## config.mk

```make
export PLATFORM = asap7
export DESIGN_NAME = key_debounce_flat
export DESIGN_NICKNAME = d
export VERILOG_FILES = /design/src/rtl/key_debounce_pkg.sv /design/src/rtl/key_debounce_if.sv /design/src/rtl/key_debounce_channel.sv /design/src/rtl/key_debounce.sv /design/src/flat_wrapper.sv
export SDC_FILE = /design/constraint.sdc
export NUM_CORES = 1
export LEC_CHECK = 0
export BUFFER_PORTS_ARGS = -buffer_cell BUFx2_ASAP7_75t_R
export CORE_ASPECT_RATIO = 1.75
export CORE_UTILIZATION = 60
export CORNER = WC
export DETAILED_ROUTE_END_ITERATION = 10
export MAX_ROUTING_LAYER = M5
export PLACE_DENSITY = 0.89
export REMOVE_ABC_BUFFERS = 1
export SLEW_MARGIN = 20
export SYNTH_ARGS = -nofsm -noshare
export SYNTH_HDL_FRONTEND = slang
export SYNTH_SLANG_ARGS = --single-unit
export TNS_END_PERCENT = 5
```

## constraint.sdc

```tcl
# times in ps, capacitances in fF
create_clock -name clk -period 1455 [get_ports clk]
set_input_delay 145.5 -clock clk [delete_from_list [all_inputs] [get_ports clk]]
set_output_delay 145.5 -clock clk [all_outputs]
set_load 1 [all_outputs]
```

## src/rtl/key_debounce_pkg.sv

```systemverilog
// Shared types and constants for the push-button debouncer.
// The channel state machine enum and the default stability period live here.
package key_debounce_pkg;

  typedef enum logic [1:0] {
    UP        = 2'd0,
    WAIT_DOWN = 2'd1,
    DOWN      = 2'd2,
    WAIT_UP   = 2'd3
  } key_state_e;

  // 10 ms at the 50 MHz board clock.
  localparam int DEFAULT_DEBOUNCE_CYCLES = 500000;

  // Counter width for a stability period; at least one bit for the smallest legal period.
  function automatic int debounce_cnt_w(input int cycles);
    return (cycles > 2) ? $clog2(cycles) : 1;
  endfunction

endpackage

```

## src/rtl/key_debounce_if.sv

```systemverilog
// Key bundle between the raw board pins and the design logic.
// The release strobe is called release_stb because release is a reserved word.
interface key_debounce_if #(
  parameter int NUM_KEYS = 2
);
  import key_debounce_pkg::*;

  logic [NUM_KEYS-1:0] key_n;
  logic [NUM_KEYS-1:0] key_level;
  logic [NUM_KEYS-1:0] press;
  logic [NUM_KEYS-1:0] release_stb;

  modport master (
    output key_n,
    input  key_level,
    input  press,
    input  release_stb
  );

  modport slave (
    input  key_n,
    output key_level,
    output press,
    output release_stb
  );

endinterface

```

## src/rtl/key_debounce_channel.sv

```systemverilog
// One key: two-flop synchroniser, stability counter and four-state debounce FSM.
// Strobes are registered; key_level is decoded from the state register.
module key_debounce_channel
  import key_debounce_pkg::*;
#(
  parameter int DEBOUNCE_CYCLES = DEFAULT_DEBOUNCE_CYCLES
) (
  input  logic clk,
  input  logic reset,
  input  logic key_n,
  output logic key_level,
  output logic press,
  output logic release_stb
);

  localparam int CNT_W = debounce_cnt_w(DEBOUNCE_CYCLES);
  localparam logic [CNT_W-1:0] CNT_ONE  = CNT_W'(1);
  localparam logic [CNT_W-1:0] CNT_LAST = CNT_W'(DEBOUNCE_CYCLES - 1);

  logic       sync1_q, sync1_d;
  logic       sync2_q, sync2_d;
  key_state_e state_q, state_d;
  logic [CNT_W-1:0] cnt_q, cnt_d;
  logic       press_q, press_d;
  logic       release_q, release_d;
  logic       s;

  // Synchronised key, 1 = pressed.
  assign s = ~sync2_q;

  always_ff @(posedge clk) begin
    if (reset) begin
      sync1_q   <= 1'b1;
      sync2_q   <= 1'b1;
      state_q   <= UP;
      cnt_q     <= '0;
      press_q   <= 1'b0;
      release_q <= 1'b0;
    end else begin
      sync1_q   <= sync1_d;
      sync2_q   <= sync2_d;
      state_q   <= state_d;
      cnt_q     <= cnt_d;
      press_q   <= press_d;
      release_q <= release_d;
    end
  end

  always_comb begin
    sync1_d   = key_n;
    sync2_d   = sync1_q;
    state_d   = state_q;
    cnt_d     = cnt_q;
    press_d   = 1'b0;
    release_d = 1'b0;

    case (state_q)
      UP: begin
        if (s) begin
          state_d = WAIT_DOWN;
          cnt_d   = CNT_ONE;
        end
      end
      WAIT_DOWN: begin
        if (!s) begin
          state_d = UP;
          cnt_d   = '0;
        end else if (cnt_q == CNT_LAST) begin
          state_d = DOWN;
          cnt_d   = '0;
          press_d = 1'b1;
        end else begin
          cnt_d = cnt_q + CNT_ONE;
        end
      end
      DOWN: begin
        if (!s) begin
          state_d = WAIT_UP;
          cnt_d   = CNT_ONE;
        end
      end
      WAIT_UP: begin
        if (s) begin
          state_d = DOWN;
          cnt_d   = '0;
        end else if (cnt_q == CNT_LAST) begin
          state_d   = UP;
          cnt_d     = '0;
          release_d = 1'b1;
        end else begin
          cnt_d = cnt_q + CNT_ONE;
        end
      end
      default: begin
        state_d = UP;
        cnt_d   = '0;
      end
    endcase
  end

  // The level stays high while a release is still being qualified.
  assign key_level   = (state_q == DOWN) || (state_q == WAIT_UP);
  assign press       = press_q;
  assign release_stb = release_q;

endmodule

```

## src/rtl/key_debounce.sv

```systemverilog
// Debouncer for the lab board keys: one independent channel per key,
// outputs concatenated onto the key bundle.
module key_debounce
  import key_debounce_pkg::*;
#(
  parameter int NUM_KEYS        = 2,
  parameter int DEBOUNCE_CYCLES = DEFAULT_DEBOUNCE_CYCLES
) (
  input  logic           clk,
  input  logic           reset,
  key_debounce_if.slave  bus
);

  logic [NUM_KEYS-1:0] level_w;
  logic [NUM_KEYS-1:0] press_w;
  logic [NUM_KEYS-1:0] release_w;

  for (genvar i = 0; i < NUM_KEYS; i++) begin : g_ch
    key_debounce_channel #(
      .DEBOUNCE_CYCLES (DEBOUNCE_CYCLES)
    ) u_ch (
      .clk         (clk),
      .reset       (reset),
      .key_n       (bus.key_n[i]),
      .key_level   (level_w[i]),
      .press       (press_w[i]),
      .release_stb (release_w[i])
    );
  end

  assign bus.key_level   = level_w;
  assign bus.press       = press_w;
  assign bus.release_stb = release_w;

endmodule

```

## src/flat_wrapper.sv

```systemverilog
// flat-port wrapper written by rule: the top's interface ports become plain ports
module key_debounce_flat import key_debounce_pkg::*;
#(
  parameter int NUM_KEYS        = 2,
  parameter int DEBOUNCE_CYCLES = DEFAULT_DEBOUNCE_CYCLES
)
  (clk, reset, bus_key_n, bus_key_level, bus_press, bus_release_stb);
  key_debounce_if #(.NUM_KEYS(NUM_KEYS)) bus_i ();
  input  logic clk;
  input  logic reset;
  input wire logic [$bits(bus_i.key_n)-1:0] bus_key_n;
  output wire logic [$bits(bus_i.key_level)-1:0] bus_key_level;
  output wire logic [$bits(bus_i.press)-1:0] bus_press;
  output wire logic [$bits(bus_i.release_stb)-1:0] bus_release_stb;
  assign bus_i.key_n = bus_key_n;
  assign bus_key_level = bus_i.key_level;
  assign bus_press = bus_i.press;
  assign bus_release_stb = bus_i.release_stb;
  key_debounce #(.NUM_KEYS(NUM_KEYS), .DEBOUNCE_CYCLES(DEBOUNCE_CYCLES)) u_core (.clk(clk), .reset(reset), .bus(bus_i));
endmodule
```

Word level (Yosys, flattened, before mapping)
Index checks and enable logic that the tools add are counted.
Storage, ports and cells
  flip-flop bits (word level): 50
  input bits: 4
  logic and storage cells: 76
Operators by class
  $add $sub $neg: 2
  equality and inequality tests: 16
  multiplexer cells: 28
  bitwise logic cells: 6
  reductions and logical operators: 12
Operators by type and width (count)
  $mux 19: 10
  $pmux 19 s4: 2
  $add 19x1->19 const B: 2
  $eq 19x19->1 const B: 2
  $mux 2: 12
  $pmux 2 s4: 2
  $ne 3x3->1 const B: 4
  $reduce_or 3->1: 4
  $eq 2x2->1 const B: 4
  $ne 2x2->1 const B: 4
  $reduce_and 4->1: 2
  $not 1->1: 6
  $eq 2x1->1 const B: 2
  $logic_not 2->1: 2
  $reduce_and 2->1: 2
  $logic_or 1x1->1: 2
  $mux 1: 2

Logic depth before layout (Yosys ltp)
Gate-level depths: netlist of the first run.
  depth in word-level cells: 4
  mapped depth: 7
  depth with buffers taken out: 5

Cells and area by module
A second synthesis of the first run with hierarchy kept.
Unflattened totals
  cells, all modules: 304
  area total of the unflattened synthesis: 37.544 µm²
Modules (own cells, without submodules)
  key_debounce_channel at u_core.g_ch[1].u_ch: times used 1, cells an instance 163, area an instance 19.654 µm², seq. area each 7.290 µm²
  key_debounce_channel at u_core.g_ch[0].u_ch: times used 1, cells an instance 141, area an instance 17.890 µm², seq. area each 7.290 µm²

Worst setup path after synthesis of the first run
Ideal clock, no wire load.
  path kind: register -> register
  from: reg u_core.g_ch[0].u_ch.cnt_q[1]
  to: reg u_core.g_ch[0].u_ch.cnt_q[12]
  setup time: 8.2 ps
  data arrival time: 483.8 ps
  data required time: 1446.8 ps
  setup slack: 963.1 ps
  stages on the path, launching flop included: 7
  path buffers: 1
  period minus slack after synthesis: 491.9 ps
  cell sequence: DFFHQNx1 -> OR5x1 -> OR5x1 -> OR5x1 -> OA211x2 -> BUFx6f -> AND2x4
On the way
  longest elaborated chain between the ends: 4
  elaborated cells on any way between the ends: 6
  classes of those cells: 1 x add/sub; 1 x eq/ne; 4 x mux
RTL lines
  start, declared: line key_debounce_channel.sv:23  | logic [CNT_W-1:0] cnt_q, cnt_d;
  start signal, assigned: line key_debounce_channel.sv:43  | cnt_q <= cnt_d;
  $add 19x1->19 / $eq 19x19->1 (equally long branches)
  $mux 19 *: line key_debounce_channel.sv:68, key_debounce_channel.sv:86
  $mux 19 (on tied branches): line key_debounce_channel.sv:83, key_debounce_channel.sv:65
  $pmux 19 s4 *: line key_debounce_channel.sv:57  | case (state_q)
Mark *: on every way between the ends. The rest lies on a longest branch, timed or not.
A chain may end at the register's enable or synchronous reset.

Final worst setup path of the first run
  from: reg u_core.g_ch[0].u_ch.cnt_q[1]
  to: reg u_core.g_ch[0].u_ch.cnt_q[16]
The elaborated chain is that of the path after synthesis.

==> impl_metrics.yaml, run 1 <==
run_status:
  status: "finished clean"
synthesis:
  synth_compound_area_share_pct: 12.0
  ys_warn_count: 1
  synthCells: 282
  synth_xor_area_share_pct: 6.18
  synth_fa_ha_area_share_pct: 0
  yosysSeqAreaShare_pct: 40.1
  synthSimpleGateAreaFrac_pct: 32.4
  yosys_register_bits: 50
  synth_area_per_cell_um2: 0.129
  ys.flop_type: "DFFHQNx1"
  postSynth.asyncResetShare_pct: 0
  synth_area_um2: 36.3
  synth_comb_area_leader: "simple AND/OR/NAND/NOR gates"
  synthDistinctLibCells: 29
cells_and_area:
  final_cell_mix: "DFFHQNx1, INVx1, OR3x1, OR4x1, NAND2x1"
  stdcell_count: 352
  utilization_pct: 65.9
  fin_nets: 281
  fin_area_um2: 38.4
  area_growth_pct: 5.70
  multiInputGateArea_um2: 18.3
  drive_gt1_share_pct: 26.3
  final-seq-area_um2: 14.6
  final_common_cell: "DFFHQNx1"
  num_antenna_cells: 0
  fill_cells: 290
clocking:
  cts_resized: 0
  htreeDepth: 2
  cts_num_sinks: 50
  cts-root-buf: "BUFx2"
  cts_made_buffers: 5
  hold_buffers: 0
  worstSkewPairLatency_ps: 91
  cts.clk_slew.worst_paths_ps: 79
  clock_path_buffers: 2
  cts_tree: "done"
  cts_setup_buffers: 0
timing:
  period_needed_ps: 529
  setup_slack_ps: 926
  worst_pin_slew_ps: 148
  rsz0062_at_grt: "no"
  slew_headroom_pct: 53.9
  hold_viol: 0
  fmax_ghz: 1.89
  report.final.slew_viol_count: 0
  fin_skew_ps: 11.7
  fin_crit_sh_pct: 36.3
  finalSetupTns_ps: 0
  whs_ps: 56.1
  setup_viol: 0
power:
  swShare_pct: 25.5
  p_sw_mw: 0.0127
  power_leakage_nw: 458
  peakVddDrop_mv: 1.11
  p_total_mw: 0.0499
  p_int_mw: 0.0367
  powerDensity_nw_per_um2: 1300
  power_frac_seq_pct: 65.2
  share_comb_of_total_power_pct: 4.7
  clockPowerShare_pct: 30.1
die:
  num_rows: 37
  die_w_um: 7.88
  start_util_pct: 62.3
  die_h_um: 12.3
  io_pins: 10
  core_area_um2: 58.3
  die-area_um2: 96.9
critical_path:
  cpMaxStageDelayCell: "DFFHQNx1"
  crit_family: "simple AND/OR/NAND/NOR gates"
  path_class: "reg -> reg"
  crit_arrival_ps: 623
  cp.required_ps: 1549
  cpMostUsedCell: "OR5x1"
  critPathLaunchType: "register"
  endpoint_kind: "register"
  path_cells: "OR5x1 -> OR5x1 -> OR5x1 -> OA211x2 -> AND2x4"
  cpPeakStageDelay_ps: 125
  path_buf_inv: 0
  cp_max_fo: 12
detailed_routing:
  routed-wl-m4_um: 17
  wirelength_um: 539
  wl_per_cell_um: 1.53
  drc_errors: 0
  first_pass_iters: 2
  via_per_inst: 6.30
  wl_m2_um: 172
  initialDrtViolationCount: 38
  m3_length_um: 332
  vias: 2218
  antenna_left: 0
global_route:
  grt_pass1_vias: 2278
  grt_pass1_wl_um: 929
  groute.usage.overall_pct: 9.68
  overflow: 0
  grt_max_degree: 25
placed_design:
  place_ws_ps: 935
  dpl-instance-area_um2: 37.5
  dp_hpwl_um: 411
  place.gp.congestion: 0.552
  port_buffers: 9
  dpl.cell_count: 344
run:
  drv_cap: 0
hold_path:
  hp-class: "reg -> reg"
==> final timing paths <==
| kind | from | to | slack, ps | cells past startpoint |
|---|---|---|---|---|
| setup / recovery | u_core.g_ch[0].u_ch.cnt_q[1] | u_core.g_ch[0].u_ch.cnt_q[16] | 926 | 5 |
| hold / removal | u_core.g_ch[1].u_ch.sync1_q | u_core.g_ch[1].u_ch.sync2_q | 56 | 1 |
| setup reg to reg | u_core.g_ch[0].u_ch.cnt_q[1] | u_core.g_ch[0].u_ch.cnt_q[16] | 926 | 5 |
| hold reg to reg | u_core.g_ch[1].u_ch.sync1_q | u_core.g_ch[1].u_ch.sync2_q | 56 | 1 |
==> synth_stat cells (all sizes together) (2+ instances only) <==
master  count  share of area [%]
OR2        10                2.4
XOR2        7                3.1
AOI21       2               0.64
INV        41                4.9
DFFHQN     50                 40
OA211      12                3.9
BUF        21                4.4
NOR2       11                2.6
OA21        4                1.1
AND4        7                2.0
NAND2      15                3.6
AO21        4               0.96
OR3        20                4.8
NOR3        2               0.88
XNOR2       7                3.1
OAI21       9                2.9
AND2       10                3.4
OR5         9                2.9
OR4        16                4.5
AO211       2                1.3
AND3       18                4.5
==> worst reg2reg max path, stage delays in order (launching register included) <==
cell      delay (ps)
DFFHQNx1         125
OR5x1             92
OR5x1             74
OR5x1            100
OA211x2           96
AND2x4            49
==> flip-flops by register name (all words and copies together) (netlist names) <==
name and cells:
u_core.g_ch.u_ch.sync1_q 2, u_core.g_ch.u_ch.state_q 4, u_core.g_ch.u_ch.press 2, u_core.g_ch.u_ch.sync2_q 2
u_core.g_ch.u_ch.cnt_q 38, u_core.g_ch.u_ch.release_stb 2
==> power groups by stage <==
stage / registers [mW] / clock network (mW) / logic [mW]
floorplan: 0.0338 / 0 / 0.00177
global placement: 0.0338 / 0 / 0.00233
detailed placement: 0.0338 / 0 / 0.00234
CTS: 0.0325 / 0.0150 / 0.00235
global route: 0.0326 / 0.0160 / 0.00246
finish: 0.0325 / 0.0150 / 0.00234
==> cell type report <==
class | count | share of cell area [%]
repair buffers | 9 | 1.71
multi-input cells | 170 | 47.8
clock buffers | 5 | 0.949
clock inverters | 3 | 1.29
well taps | 74 | 5.62
inverters | 41 | 4.67
flip-flops and latches | 50 | 38.0
==> layer usage <==
layer  GRT usage [%]  vias up  part of all wire (%)
M7                 -        -                     0
M6                 -        0                     0
M5              2.25        0                   3.0
M4              1.73       19                   3.2
M3              18.9       61                    62
M2              12.2     1194                    32
M1                 -      944                     -
==> cells by family after synthesis <==
kind of cell           count (synthesis)
buffers and inverters                 62
AO/OA/AOI/OAI                         36
AND/OR/NAND/NOR                      120
flip-flops                            50
XOR/XNOR                              14
Note: power is estimated with default switching activity, not from simulation.
==> run 2: changes to the inputs <==
--- a/config.mk
+++ b/config.mk
@@ -7,11 +7,11 @@
 export LEC_CHECK = 0
 export BUFFER_PORTS_ARGS = -buffer_cell BUFx2_ASAP7_75t_R
 export CORE_ASPECT_RATIO = 1.75
-export CORE_UTILIZATION = 60
+export CORE_UTILIZATION = 55
 export CORNER = WC
 export DETAILED_ROUTE_END_ITERATION = 10
 export MAX_ROUTING_LAYER = M5
-export PLACE_DENSITY = 0.89
+export PLACE_DENSITY = 0.86
 export REMOVE_ABC_BUFFERS = 1
 export SLEW_MARGIN = 20
 export SYNTH_ARGS = -nofsm -noshare
==> constraint.sdc (replaced) <==
# times in ps, capacitances in fF
create_clock -name clk -period 460 [get_ports clk]
set_input_delay 46 -clock clk [delete_from_list [all_inputs] [get_ports clk]]
set_output_delay 46 -clock clk [all_outputs]
set_load 1 [all_outputs]
==> run 2 against run 1 <==
Net effect:
- clock power increased to 3.4 times the previous value
- via count increased by 4.8%
- hold slack got worse by 48 ps
- critical path type unchanged
- sequential power increased to 3.1 times the previous value
- critical path depth unchanged
==> impl_metrics.yaml, run 2 (same netlist as run 1, synthesis figures left out) <==
die:
  die_h_um: 12.7
  core_area_um2: 64.3
  die_w_um: 8.14
  start_util_pct: 56.5
  die-area_um2: 104
  num_rows: 39
  io_pins: 10
cells_and_area:
  final-seq-area_um2: 14.6
  utilization_pct: 62.4
  final_common_cell: "DFFHQNx1"
  drive_gt1_share_pct: 32.0
  fill_cells: 302
  multiInputGateArea_um2: 18.4
  final_cell_mix: "DFFHQNx1, INVx1, BUFx2, OR3x1, OR4x1"
  reg_top3: "u_core.g_ch.u_ch.cnt_q x38, u_core.g_ch.u_ch.state_q x4"
  largest_reg_flops: 38
  top_register: "u_core.g_ch.u_ch.cnt_q"
  fin_area_um2: 40.1
  fin_nets: 303
  area_growth_pct: 10.3
  num_antenna_cells: 0
timing:
  slew_headroom_pct: 56.1
  hold_viol: 0
  fmax_ghz: 2.21
  fin_crit_sh_pct: 98.5
  fin_skew_ps: 10.0
  period_needed_ps: 453
  rsz0062_at_grt: "no"
  finalSetupTns_ps: 0
  whs_ps: 8.30
  setup_viol: 0
  report.final.slew_viol_count: 0
  worst_pin_slew_ps: 140
critical_path:
  critPathLaunchType: "register"
  cp_max_fo: 12
  endpoint_kind: "register"
  crit_arrival_ps: 541
  cp.required_ps: 548
  path_class: "reg -> reg"
placed_design:
  dp_hpwl_um: 429
  place.gp.congestion: 0.561
  port_buffers: 9
  dpl-instance-area_um2: 39.1
detailed_routing:
  drc_errors: 0
  vias: 2324
  wl_per_cell_um: 1.45
  first_pass_iters: 3
  via_per_inst: 6.15
  antenna_left: 0
  wirelength_um: 548
  initialDrtViolationCount: 39
hold_path:
  hp-class: "in -> reg"
clocking:
  cts_tree: "done"
  htreeDepth: 2
  cts_made_buffers: 5
  clock_path_buffers: 2
  cts-root-buf: "BUFx2"
  cts.clk_slew.worst_paths_ps: 69
  cts_num_sinks: 50
  worstSkewPairLatency_ps: 87
run:
  drv_cap: 0
global_route:
  overflow: 0
  grt_pass1_wl_um: 940
  grt_pass1_vias: 2285
  grt_max_degree: 25
  groute.usage.overall_pct: 8.98
power:
  power_leakage_nw: 493
  peakVddDrop_mv: 1.40
  p_total_mw: 0.160
  powerDensity_nw_per_um2: 4000
run_status:
  status: "finished clean"
run 2: cell types whose count changed in the layout (fill, tap and decap cells not counted):
cell          before  now
BUFx2             14   36
BUFx10             0    1
BUFx3              0    1
CKINVDCx5p33       1    0
INVx3              1    0
NOR2x1            11   10
NOR2x2             0    1
run 2: through the flow:
step | setup WS [ps] | std cells
after detailed placement | 11.3 | 368
after global routing | 0.470 | 378
after global placement | 12.1 | 368
after CTS | 5.21 | 378
after floorplan | -29.7 | 261
final | 6.92 | 378
run 2: path summary, 6_finish.rpt:
path / cells after the start / from / slack, ps / endpoint
max: 5 / u_core.g_ch[0].u_ch.cnt_q[4] / 7 / u_core.g_ch[0].u_ch.cnt_q[8]
min: 3 / bus_key_n[0] / 8 / u_core.g_ch[0].u_ch.sync1_q
max reg2reg: 5 / u_core.g_ch[0].u_ch.cnt_q[4] / 7 / u_core.g_ch[0].u_ch.cnt_q[8]
min reg2reg: 1 / u_core.g_ch[1].u_ch.sync1_q / 60 / u_core.g_ch[1].u_ch.sync2_q
run 2: area by class of cell:
class                      instances  area share (%)
sequential                        50            36.4
tap                               78            5.68
multi-input combinational        170            45.9
timing repair buffer              31            5.68
clock inverter                     1           0.255
inverter                          41            4.48
clock buffer                       7            1.60
run 2: layer usage:
metal	global-route usage, %	up-vias	routed length (um)
M6	-	0	0
M5	2.67	0	17
M2	11.9	1242	183
M7	-	-	0
M4	2.02	21	24
M1	-	988	-
M3	16.4	73	323
run 2: critical path: stages, from the launching register on:
cell	delay (ps)
DFFHQNx1	94
OR5x1	81
OR5x1	71
OR5x1	75
OA211x2	83
AND2x4	47
run 2: power breakdown:
group          switching (mW)  total (mW)  leakage (nW)  internal, mW
combinational         0.00461     0.00764           353       0.00268
clock                  0.0315      0.0504          11.7        0.0188
sequential           0.000663       0.102           129         0.101
run 2: repair_timing:
action | 4_1_cts | 5_1_grt
setup buffers | 0 | 0
pin swaps | 0 | 1
hold buffers | 2 | 0
setup endpoints to repair | 1 | 3
gates resized for setup | 1 | 1
hold endpoints to repair | 2 | 0
